`src/rtl/otter_pkg.sv`:
```
// Shared types and encodings for the OTTER multi-cycle control unit.
package otter_pkg;

  typedef enum logic [6:0] {
    OPC_LOAD   = 7'b0000011,
    OPC_OP_IMM = 7'b0010011,
    OPC_AUIPC  = 7'b0010111,
    OPC_STORE  = 7'b0100011,
    OPC_OP     = 7'b0110011,
    OPC_LUI    = 7'b0110111,
    OPC_BRANCH = 7'b1100011,
    OPC_JALR   = 7'b1100111,
    OPC_JAL    = 7'b1101111
  } opcode_t;

  typedef enum logic [3:0] {
    ALU_ADD   = 4'b0000,
    ALU_SUB   = 4'b0001,
    ALU_OR    = 4'b0010,
    ALU_AND   = 4'b0011,
    ALU_XOR   = 4'b0100,
    ALU_SRL   = 4'b0101,
    ALU_SLL   = 4'b0110,
    ALU_SRA   = 4'b0111,
    ALU_SLT   = 4'b1000,
    ALU_SLTU  = 4'b1001,
    ALU_COPYA = 4'b1010
  } alu_fun_t;

  typedef enum logic [1:0] {
    ST_FETCH = 2'd0,
    ST_EXEC  = 2'd1,
    ST_WB    = 2'd2,
    ST_INTR  = 2'd3
  } state_t;

  localparam logic [2:0] PC_SRC_NEXT   = 3'd0;
  localparam logic [2:0] PC_SRC_JALR   = 3'd1;
  localparam logic [2:0] PC_SRC_BRANCH = 3'd2;
  localparam logic [2:0] PC_SRC_JAL    = 3'd3;
  localparam logic [2:0] PC_SRC_INTR   = 3'd4;

  localparam logic [1:0] RF_SEL_PC4 = 2'd0;
  localparam logic [1:0] RF_SEL_MEM = 2'd2;
  localparam logic [1:0] RF_SEL_ALU = 2'd3;

  localparam logic [1:0] SRCB_RS2  = 2'd0;
  localparam logic [1:0] SRCB_IIMM = 2'd1;
  localparam logic [1:0] SRCB_SIMM = 2'd2;
  localparam logic [1:0] SRCB_PC   = 2'd3;

  // Register and immediate ALU ops share the funct3 map; only the register
  // form may select sub, while both honour ir[30] for arithmetic shift.
  function automatic alu_fun_t alu_from_funct3(input logic [2:0] f3,
                                               input logic alt,
                                               input logic is_reg);
    alu_fun_t res;
    case (f3)
      3'b000:  res = (alt && is_reg) ? ALU_SUB : ALU_ADD;
      3'b001:  res = ALU_SLL;
      3'b010:  res = ALU_SLT;
      3'b011:  res = ALU_SLTU;
      3'b100:  res = ALU_XOR;
      3'b101:  res = alt ? ALU_SRA : ALU_SRL;
      3'b110:  res = ALU_OR;
      default: res = ALU_AND;
    endcase
    return res;
  endfunction

endpackage

```
`src/rtl/otter_cu_dcdr.sv`:
```
// Combinational instruction decoder: ir plus branch flags to ALU op,
// operand selects, PC source, write-back select and instruction class.
module otter_cu_dcdr
  import otter_pkg::*;
(
  input  logic [31:0] ir,
  input  logic        br_eq,
  input  logic        br_lt,
  input  logic        br_ltu,
  output logic [3:0]  alu_fun,
  output logic        alu_srcA,
  output logic [1:0]  alu_srcB,
  output logic [2:0]  pc_source,
  output logic [1:0]  rf_wr_sel,
  output logic        illegal,
  output logic        is_load,
  output logic        is_store,
  output logic        wr_reg
);

  logic [6:0] opcode;
  logic [2:0] funct3;
  logic       alt;
  logic       br_taken;
  logic       unused_ir;

  assign opcode    = ir[6:0];
  assign funct3    = ir[14:12];
  assign alt       = ir[30];
  assign unused_ir = ^{ir[31], ir[29:15], ir[11:7]};

  // Branch condition selected by funct3; undefined encodings never branch.
  always_comb begin
    br_taken = 1'b0;
    case (funct3)
      3'b000:  br_taken = br_eq;
      3'b001:  br_taken = !br_eq;
      3'b100:  br_taken = br_lt;
      3'b101:  br_taken = !br_lt;
      3'b110:  br_taken = br_ltu;
      3'b111:  br_taken = !br_ltu;
      default: br_taken = 1'b0;
    endcase
  end

  // Opcode decode into datapath selects and instruction class flags.
  always_comb begin
    alu_fun   = ALU_ADD;
    alu_srcA  = 1'b0;
    alu_srcB  = SRCB_RS2;
    pc_source = PC_SRC_NEXT;
    rf_wr_sel = RF_SEL_PC4;
    illegal   = 1'b0;
    is_load   = 1'b0;
    is_store  = 1'b0;
    wr_reg    = 1'b0;
    case (opcode)
      OPC_OP: begin
        alu_fun   = alu_from_funct3(funct3, alt, 1'b1);
        rf_wr_sel = RF_SEL_ALU;
        wr_reg    = 1'b1;
      end
      OPC_OP_IMM: begin
        alu_fun   = alu_from_funct3(funct3, alt, 1'b0);
        alu_srcB  = SRCB_IIMM;
        rf_wr_sel = RF_SEL_ALU;
        wr_reg    = 1'b1;
      end
      OPC_LUI: begin
        alu_fun   = ALU_COPYA;
        alu_srcA  = 1'b1;
        rf_wr_sel = RF_SEL_ALU;
        wr_reg    = 1'b1;
      end
      OPC_AUIPC: begin
        alu_srcA  = 1'b1;
        alu_srcB  = SRCB_PC;
        rf_wr_sel = RF_SEL_ALU;
        wr_reg    = 1'b1;
      end
      OPC_LOAD: begin
        alu_srcB  = SRCB_IIMM;
        rf_wr_sel = RF_SEL_MEM;
        is_load   = 1'b1;
      end
      OPC_STORE: begin
        alu_srcB  = SRCB_SIMM;
        is_store  = 1'b1;
      end
      OPC_BRANCH: begin
        pc_source = br_taken ? PC_SRC_BRANCH : PC_SRC_NEXT;
      end
      OPC_JAL: begin
        pc_source = PC_SRC_JAL;
        wr_reg    = 1'b1;
      end
      OPC_JALR: begin
        pc_source = PC_SRC_JALR;
        wr_reg    = 1'b1;
      end
      default: begin
        illegal = 1'b1;
      end
    endcase
  end

endmodule

```
`src/rtl/otter_cu_fsm.sv`:
```
// OTTER multi-cycle control unit: FETCH/EXEC/WB/INTR sequencing and
// strobe gating around the instruction decoder.
module otter_cu_fsm
  import otter_pkg::*;
#(
  parameter logic [31:0] RESET_VEC = 32'h0
)
(
  input  logic        CLK,
  input  logic        RST,
  input  logic [31:0] ir,
  input  logic        br_eq,
  input  logic        br_lt,
  input  logic        br_ltu,
  input  logic        intr,
  output logic        pc_write,
  output logic        reg_write,
  output logic        mem_rden1,
  output logic        mem_rden2,
  output logic        mem_we2,
  output logic [3:0]  alu_fun,
  output logic        alu_srcA,
  output logic [1:0]  alu_srcB,
  output logic [2:0]  pc_source,
  output logic [1:0]  rf_wr_sel,
  output logic        int_taken,
  output logic        illegal
);

  state_t     state_q, state_d;
  logic [3:0] dec_alu_fun;
  logic       dec_srcA;
  logic [1:0] dec_srcB;
  logic [2:0] dec_pc_source;
  logic [1:0] dec_rf_wr_sel;
  logic       dec_illegal;
  logic       dec_is_load;
  logic       dec_is_store;
  logic       dec_wr_reg;
  logic       unused_reset_vec;

  // The reset vector belongs to the PC, not to this block.
  assign unused_reset_vec = ^RESET_VEC;

  otter_cu_dcdr u_dcdr (
    .ir        (ir),
    .br_eq     (br_eq),
    .br_lt     (br_lt),
    .br_ltu    (br_ltu),
    .alu_fun   (dec_alu_fun),
    .alu_srcA  (dec_srcA),
    .alu_srcB  (dec_srcB),
    .pc_source (dec_pc_source),
    .rf_wr_sel (dec_rf_wr_sel),
    .illegal   (dec_illegal),
    .is_load   (dec_is_load),
    .is_store  (dec_is_store),
    .wr_reg    (dec_wr_reg)
  );

  // State register with synchronous reset to FETCH.
  always_ff @(posedge CLK) begin
    if (RST) state_q <= ST_FETCH;
    else     state_q <= state_d;
  end

  // Next state: intr is only looked at in the last cycle of an instruction.
  always_comb begin
    state_d = state_q;
    case (state_q)
      ST_FETCH: state_d = ST_EXEC;
      ST_EXEC:  state_d = dec_is_load ? ST_WB : (intr ? ST_INTR : ST_FETCH);
      ST_WB:    state_d = intr ? ST_INTR : ST_FETCH;
      ST_INTR:  state_d = ST_FETCH;
      default:  state_d = ST_FETCH;
    endcase
  end

  // Outputs: everything low in reset and FETCH selects idle; decode drives
  // the selects in EXEC/WB, INTR forces the interrupt vector.
  always_comb begin
    pc_write  = 1'b0;
    reg_write = 1'b0;
    mem_rden1 = 1'b0;
    mem_rden2 = 1'b0;
    mem_we2   = 1'b0;
    alu_fun   = ALU_ADD;
    alu_srcA  = 1'b0;
    alu_srcB  = SRCB_RS2;
    pc_source = PC_SRC_NEXT;
    rf_wr_sel = RF_SEL_PC4;
    int_taken = 1'b0;
    illegal   = 1'b0;
    if (!RST) begin
      case (state_q)
        ST_FETCH: begin
          mem_rden1 = 1'b1;
        end
        ST_EXEC: begin
          alu_fun   = dec_alu_fun;
          alu_srcA  = dec_srcA;
          alu_srcB  = dec_srcB;
          pc_source = dec_pc_source;
          rf_wr_sel = dec_rf_wr_sel;
          illegal   = dec_illegal;
          mem_rden2 = dec_is_load;
          pc_write  = !dec_is_load;
          reg_write = dec_wr_reg;
          mem_we2   = dec_is_store;
        end
        ST_WB: begin
          alu_fun   = dec_alu_fun;
          alu_srcA  = dec_srcA;
          alu_srcB  = dec_srcB;
          pc_source = dec_pc_source;
          rf_wr_sel = RF_SEL_MEM;
          reg_write = 1'b1;
          pc_write  = 1'b1;
        end
        ST_INTR: begin
          int_taken = 1'b1;
          pc_write  = 1'b1;
          pc_source = PC_SRC_INTR;
        end
        default: begin
          pc_write = 1'b0;
        end
      endcase
    end
  end

endmodule

```
`config.mk`:
```
export PLATFORM = asap7
export DESIGN_NAME = otter_cu_fsm
export DESIGN_NICKNAME = d
export VERILOG_FILES = /design/src/rtl/otter_pkg.sv /design/src/rtl/otter_cu_dcdr.sv /design/src/rtl/otter_cu_fsm.sv
export SDC_FILE = /design/constraint.sdc
export NUM_CORES = 1
export LEC_CHECK = 0
export BUFFER_PORTS_ARGS = -buffer_cell BUFx2_ASAP7_75t_R
export CAP_MARGIN = 10
export CELL_PAD_IN_SITES_DETAIL_PLACEMENT = 1
export CELL_PAD_IN_SITES_GLOBAL_PLACEMENT = 1
export CORE_ASPECT_RATIO = 0.8
export CORE_MARGIN = 1
export CORE_UTILIZATION = 25
export CORNER = TC
export DETAILED_ROUTE_END_ITERATION = 10
export PLACE_DENSITY = 0.81
export SYNTH_ARGS = -nofsm -noshare
export SYNTH_HDL_FRONTEND = slang
export SYNTH_SLANG_ARGS = --single-unit
```
`constraint.sdc`:
```
# times in ps, capacitances in fF
create_clock -name CLK -period 303 [get_ports CLK]
set_clock_uncertainty 10 [all_clocks]
set_input_delay 45.45 -clock CLK [delete_from_list [all_inputs] [get_ports CLK]]
set_output_delay 45.45 -clock CLK [all_outputs]
set_load 1 [all_outputs]
```
==> flow_metrics.env, run 1 <==
export IMPL_grt_usage_pct=5.08
export IMPL_endpoint_kind="output pin"
export IMPL_first_global_vias=909
export IMPL_yosysSeqAreaShare_pct=7.31
export IMPL_mostFrequentLayoutCell="BUFx2"
export IMPL_place_gp_congestion=0.465
export IMPL_status="completed"
export IMPL_cts_setup_buffers=0
export IMPL_syn_area_per_cell_um2=0.102
export IMPL_fin_crit_ps=296
export IMPL_num_io_pins=57
export IMPL_synth_distinct_cells=31
export IMPL_ir_worst_vdd_mv=0.988
export IMPL_cp_depth=5
export IMPL_crit_chain="XNOR2x2 > NOR2x1 > AND3x1 > AO32x2 > BUFx2"
export IMPL_ys_warn_count=1
export IMPL_drv_slew=0
export IMPL_slew_headroom_pct=87.0
export IMPL_wl_per_cell_um=1.49
export IMPL_num_rows=18
export IMPL_yosys_area_share_simple_pct=46.3
export IMPL_ant_nets=0
export IMPL_h_tree_depth=1
export IMPL_top_regs="state_q x2"
export IMPL_setup_violations_final=0
export IMPL_clock_latency_ps=32
export IMPL_drtPass1Iterations=2
export IMPL_core_region_area_um2=30.4
export IMPL_cts_buffers=3
export IMPL_vias=854
export IMPL_min_delay_path_class="input pin to register"
export IMPL_numPortBuffers=35
export IMPL_total_power_uw=48.2
export IMPL_max_freq_mhz=3380
export IMPL_cts_tree="built"
export IMPL_dieArea_um2=58.6
export IMPL_crit_family="simple AND/OR/NAND/NOR gates"
export IMPL_finalNetCount=154
export IMPL_ctsHoldBuffers=0
export IMPL_critPathArrivalTime_ps=240
export IMPL_finalHoldViolCount=0
export IMPL_worstMarginPinSlew_ps=41.5
export IMPL_power_density_mw_per_mm2=4150
export IMPL_ys_flop_type="DFFHQNx1"
export IMPL_tns_ps=0
export IMPL_required_ps=248
export IMPL_crit_path_max_incr_delay_ps=54
export IMPL_p_leak_nw=10.9
export IMPL_antennaDiodeCount=0
export IMPL_ys_ff_latch=2
export IMPL_final_cell_mix="BUFx2, INVx1, OA21x2"
export IMPL_root_buffer="BUFx2"
export IMPL_drt_total_wl_um=223
export IMPL_maxCapViolations=0
export IMPL_rr_worst_depth=5
export IMPL_crit_type="register to output pin"
export IMPL_viasPerCell=5.69
export IMPL_synth_comb_area_leader="simple AND/OR/NAND/NOR gates"
export IMPL_synth_nets=116
export IMPL_setup_worst_path_start_class="register"
export IMPL_min_path_cells=2
export IMPL_synth_adder_area_share_pct=0
export IMPL_fin_crit_sh_pct=97.6
export IMPL_synth_xor_xnor_area_share_pct=6.22
export IMPL_synthArstFlopShare_pct=0
export IMPL_cts_resized=0
export IMPL_drc=0
export IMPL_grt_max_degree=10
export IMPL_grt_pass1_wl_um=384
export IMPL_drive_gt1_share_pct=57.9
export IMPL_rsz0062_at_grt="false"
export IMPL_clkSinkCount=2
export IMPL_die_w_um=8.31
export IMPL_syn_area_um2=7.98
export IMPL_fp_dieH_um=7.05
export IMPL_dp_cells=147
export IMPL_crit_slowest_cell="DFFHQNx1"
export IMPL_start_util_pct=26.2
export IMPL_synth_compound_area_share_pct=28.0
export IMPL_crit_buf_inv=1
export IMPL_instances_no_fill=150
export IMPL_path_clk_slew_ps=7
export IMPL_overflow=0
export IMPL_clockBufferDepth=2
export IMPL_hpwlAfterDp_um=200
export IMPL_crit_fanout=6
export IMPL_largest_register_ffs=2
export IMPL_syn_inst=78
export IMPL_regMostFlops="state_q"
export IMPL_area_delta_synth_final_pct=45.7
export IMPL_drtIter0Drc=17
worst paths after layout:
path	from	endpoint	slack, ps
setup reg to reg	state_q[0]	state_q[1]	113
setup / recovery	state_q[1]	alu_fun[3]	7
hold / removal	RST	state_q[0]	27
hold reg to reg	state_q[0]	state_q[0]	97
report_power, final:
group	internal (mW)	total [mW]	switching (mW)
clock network	0.00986	0.0138	0.00398
logic	0.0125	0.0254	0.0129
registers	0.00855	0.00893	0.000375
total	0.0309	0.0482	0.0172
stage by stage:
stage / hold slack [ps] / cell area [µm²] / utilization, % / setup slack (ps)
after floorplan: 55.8 / 7.98 / - / 52.5
after global placement: 60.6 / 11.4 / 37.5 / 22.2
after detailed placement: 61.2 / 11.4 / 37.5 / 19.3
after CTS: 26.7 / 11.6 / 38.2 / 7.20
after global routing: 27.5 / 11.6 / 38.2 / 0.294
final: 26.9 / 11.6 / 38.2 / 7.24
synth_stat cells, types with 2 or more instances:
| cell type | instances | area share, % |
|---|---|---|
| OR3x1 | 4 | 4.4 |
| DFFHQNx1 | 2 | 7.3 |
| NOR2x1 | 6 | 6.6 |
| OA21x2 | 8 | 10 |
| INVx1 | 13 | 7.1 |
| OR2x6 | 2 | 4.4 |
| AND4x1 | 3 | 3.8 |
| NOR2x2 | 2 | 3.7 |
| BUFx2 | 2 | 1.8 |
| AO21x1 | 5 | 5.5 |
| AND2x2 | 3 | 3.3 |
| AND3x1 | 7 | 7.7 |
| OA211x2 | 2 | 2.9 |
| AOI211x1 | 2 | 4.4 |
routing by layer:
layer	GRT usage, %	wire length, µm	up-vias
M5	3.54	21	0
M1	-	-	341
M4	0.929	11	29
M7	0	0	-
M2	10.8	86	428
M3	9.78	103	56
M6	0	0	0
cell type report:
class / count / area (µm²)
clock buffers: 3 / 0.219
repair buffers: 37 / 2.73
flip-flops and latches: 2 / 0.583
fillers: 227 / 18.8
well taps: 36 / 1.05
inverters: 14 / 0.627
multi-input cells: 58 / 6.42
cell families (layout without fill, tap and decap cells):
kind of cell	Yosys count	count (layout)
buf+inv	18	54
simple gates	35	35
compound gates	20	20
xor+xnor	3	3
flops	2	2
Note: power is estimated with default switching activity, not from simulation.
==> run 2: changes to the inputs <==
--- a/config.mk
+++ b/config.mk
@@ -5,7 +5,7 @@
 export SDC_FILE = /design/constraint.sdc
 export NUM_CORES = 1
 export LEC_CHECK = 0
-export BUFFER_PORTS_ARGS = -buffer_cell BUFx2_ASAP7_75t_R
+export BUFFER_PORTS_ARGS = -buffer_cell BUFx4_ASAP7_75t_R
 export CAP_MARGIN = 10
 export CELL_PAD_IN_SITES_DETAIL_PLACEMENT = 1
 export CELL_PAD_IN_SITES_GLOBAL_PLACEMENT = 1
==> run 2 against run 1 <==
Effect of this change: sequential share of layout area down 0.46 points; combinational power up 13%; global-route usage down 0.10 points; critical path depth up 1; register-to-register slack better by 2 ps; maximum frequency up 1.4%; via count unchanged; cell count up 0.67%; critical path type unchanged; largest cell class unchanged; largest power group unchanged; highest routed layer unchanged.
==> flow_metrics.env, run 2 (synthesis results as in run 1) <==
export IMPL_endpoint_kind="output pin"
export IMPL_clkSinkCount=2
export IMPL_holdPathEnd="state_q[0]"
export IMPL_overflow=0
export IMPL_fin_crit_ps=292
export IMPL_die_w_um=8.31
export IMPL_status="completed"
export IMPL_antennaDiodeCount=0
export IMPL_dieArea_um2=58.6
export IMPL_fin_worst_hold_slack_ps=28.3
export IMPL_finalHoldViolCount=0
export IMPL_ir_worst_vdd_mv=1.15
export IMPL_max_freq_mhz=3430
export IMPL_final_cell_mix="BUFx4, INVx1, OA21x2"
export IMPL_power_density_mw_per_mm2=4040
export IMPL_drc=0
export IMPL_core_region_area_um2=30.4
export IMPL_slew_headroom_pct=88.0
export IMPL_numPortBuffers=35
export IMPL_drtPass1Iterations=2
export IMPL_fp_dieH_um=7.05
export IMPL_num_io_pins=57
export IMPL_vias=854
export IMPL_setup_worst_path_start_class="register"
export IMPL_tns_ps=0
export IMPL_worstMarginPinSlew_ps=38.4
export IMPL_startpoint="state_q[0]"
export IMPL_finalNetCount=155
export IMPL_area_delta_synth_final_pct=60.3
export IMPL_cts_setup_buffers=0
export IMPL_drt_total_wl_um=226
export IMPL_cts_buffers=3
export IMPL_place_gp_congestion=0.459
export IMPL_regMostFlops="state_q"
export IMPL_h_tree_depth=1
export IMPL_rr_worst_depth=5
export IMPL_start_util_pct=26.2
export IMPL_fin_area_um2=12.8
export IMPL_setup_slack_ps=11.4
export IMPL_min_from="RST"
export IMPL_cts_tree="built"
export IMPL_ctsHoldBuffers=0
export IMPL_drtIter0Drc=11
export IMPL_largest_register_ffs=2
export IMPL_hpwlAfterDp_um=204
export IMPL_critPathArrivalTime_ps=236
export IMPL_fin_util_pct=42.0
export IMPL_path_clk_slew_ps=8
export IMPL_crit_type="register to output pin"
export IMPL_top_regs="state_q x2"
export IMPL_drive_gt1_share_pct=59.1
export IMPL_setup_violations_final=0
export IMPL_first_global_vias=880
export IMPL_min_delay_path_class="input pin to register"
export IMPL_ff2ff_setup_slack_ps=115
export IMPL_rsz0062_at_grt="false"
export IMPL_wl_m2_um=83
export IMPL_grt_max_degree=10
export IMPL_fin_crit_sh_pct=96.2
export IMPL_r2r_end="state_q[1]"
export IMPL_maxCapViolations=0
export IMPL_m3_length_um=107
export IMPL_grt_pass1_wl_um=377
export IMPL_preCtsSetupSlack_ps=12.6
export IMPL_num_rows=18
export IMPL_mostFrequentLayoutCell="BUFx4"
export IMPL_viasPerCell=5.66
export IMPL_wl_per_cell_um=1.50
export IMPL_crit_fanout=7
export IMPL_required_ps=248
export IMPL_grt_usage_pct=4.98
export IMPL_post_dp_cell_area_um2=12.5
export IMPL_cts_resized=0
export IMPL_r2r_start="state_q[0]"
export IMPL_root_buffer="BUFx2"
export IMPL_drv_slew=0
export IMPL_clockBufferDepth=2
export IMPL_ant_nets=0
export IMPL_clock_latency_ps=32
export IMPL_wl_m4_um=17
export IMPL_min_path_cells=2
export IMPL_fillers=219
export IMPL_p_leak_nw=13.7
[run 2: power by group]
group	switching (mW)	internal [mW]	total [mW]
Clock	0.00419	0.00987	0.0141
Combinational	0.0131	0.0155	0.0287
Sequential	0.000364	0.00854	0.00891
[run 2: layout make-up]
| cell class | instances | area [µm²] | share of cell area [%] |
|---|---|---|---|
| clock buffers | 3 | 0.219 | 1.71 |
| inverters | 14 | 0.627 | 4.90 |
| multi-input cells | 58 | 6.47 | 50.6 |
| flip-flops and latches | 2 | 0.583 | 4.56 |
| well taps | 36 | 1.05 | 8.21 |
| repair buffers | 38 | 3.83 | 30.0 |
[run 2: through the flow]
step | power (mW) | instances
2_1_floorplan | 0.0264 | 78
3_5_place_dp | 0.0375 | 148
4_1_cts | 0.0515 | 151
6_report | 0.0516 | 151
3_3_place_gp | 0.0370 | 148
5_1_grt | 0.0537 | 151
[run 2: how the worst max path moves through the flow]
stage          slack, ps    endpoint
2_1_floorplan         52  alu_fun[3]
3_3_place_gp          14  alu_fun[3]
3_5_place_dp          13  alu_fun[3]
4_1_cts                5  alu_fun[3]
5_1_grt                4     illegal
6_report              11     illegal
[run 2: per-layer routing]
metal | part of all wire (%) | GRT usage (%)
M2 | 37 | 10.5
M3 | 47 | 10.2
M4 | 7.5 | 0.643
M5 | 8.0 | 3.01
M6 | 0 | 0
M7 | 0 | 0
[run 2: critical path: stages (launching register included)]
cell	delay [ps]
DFFHQNx1	52
BUFx3	28
INVx1	16
AND3x1	32
AND3x1	26
AND3x1	25
BUFx4	24
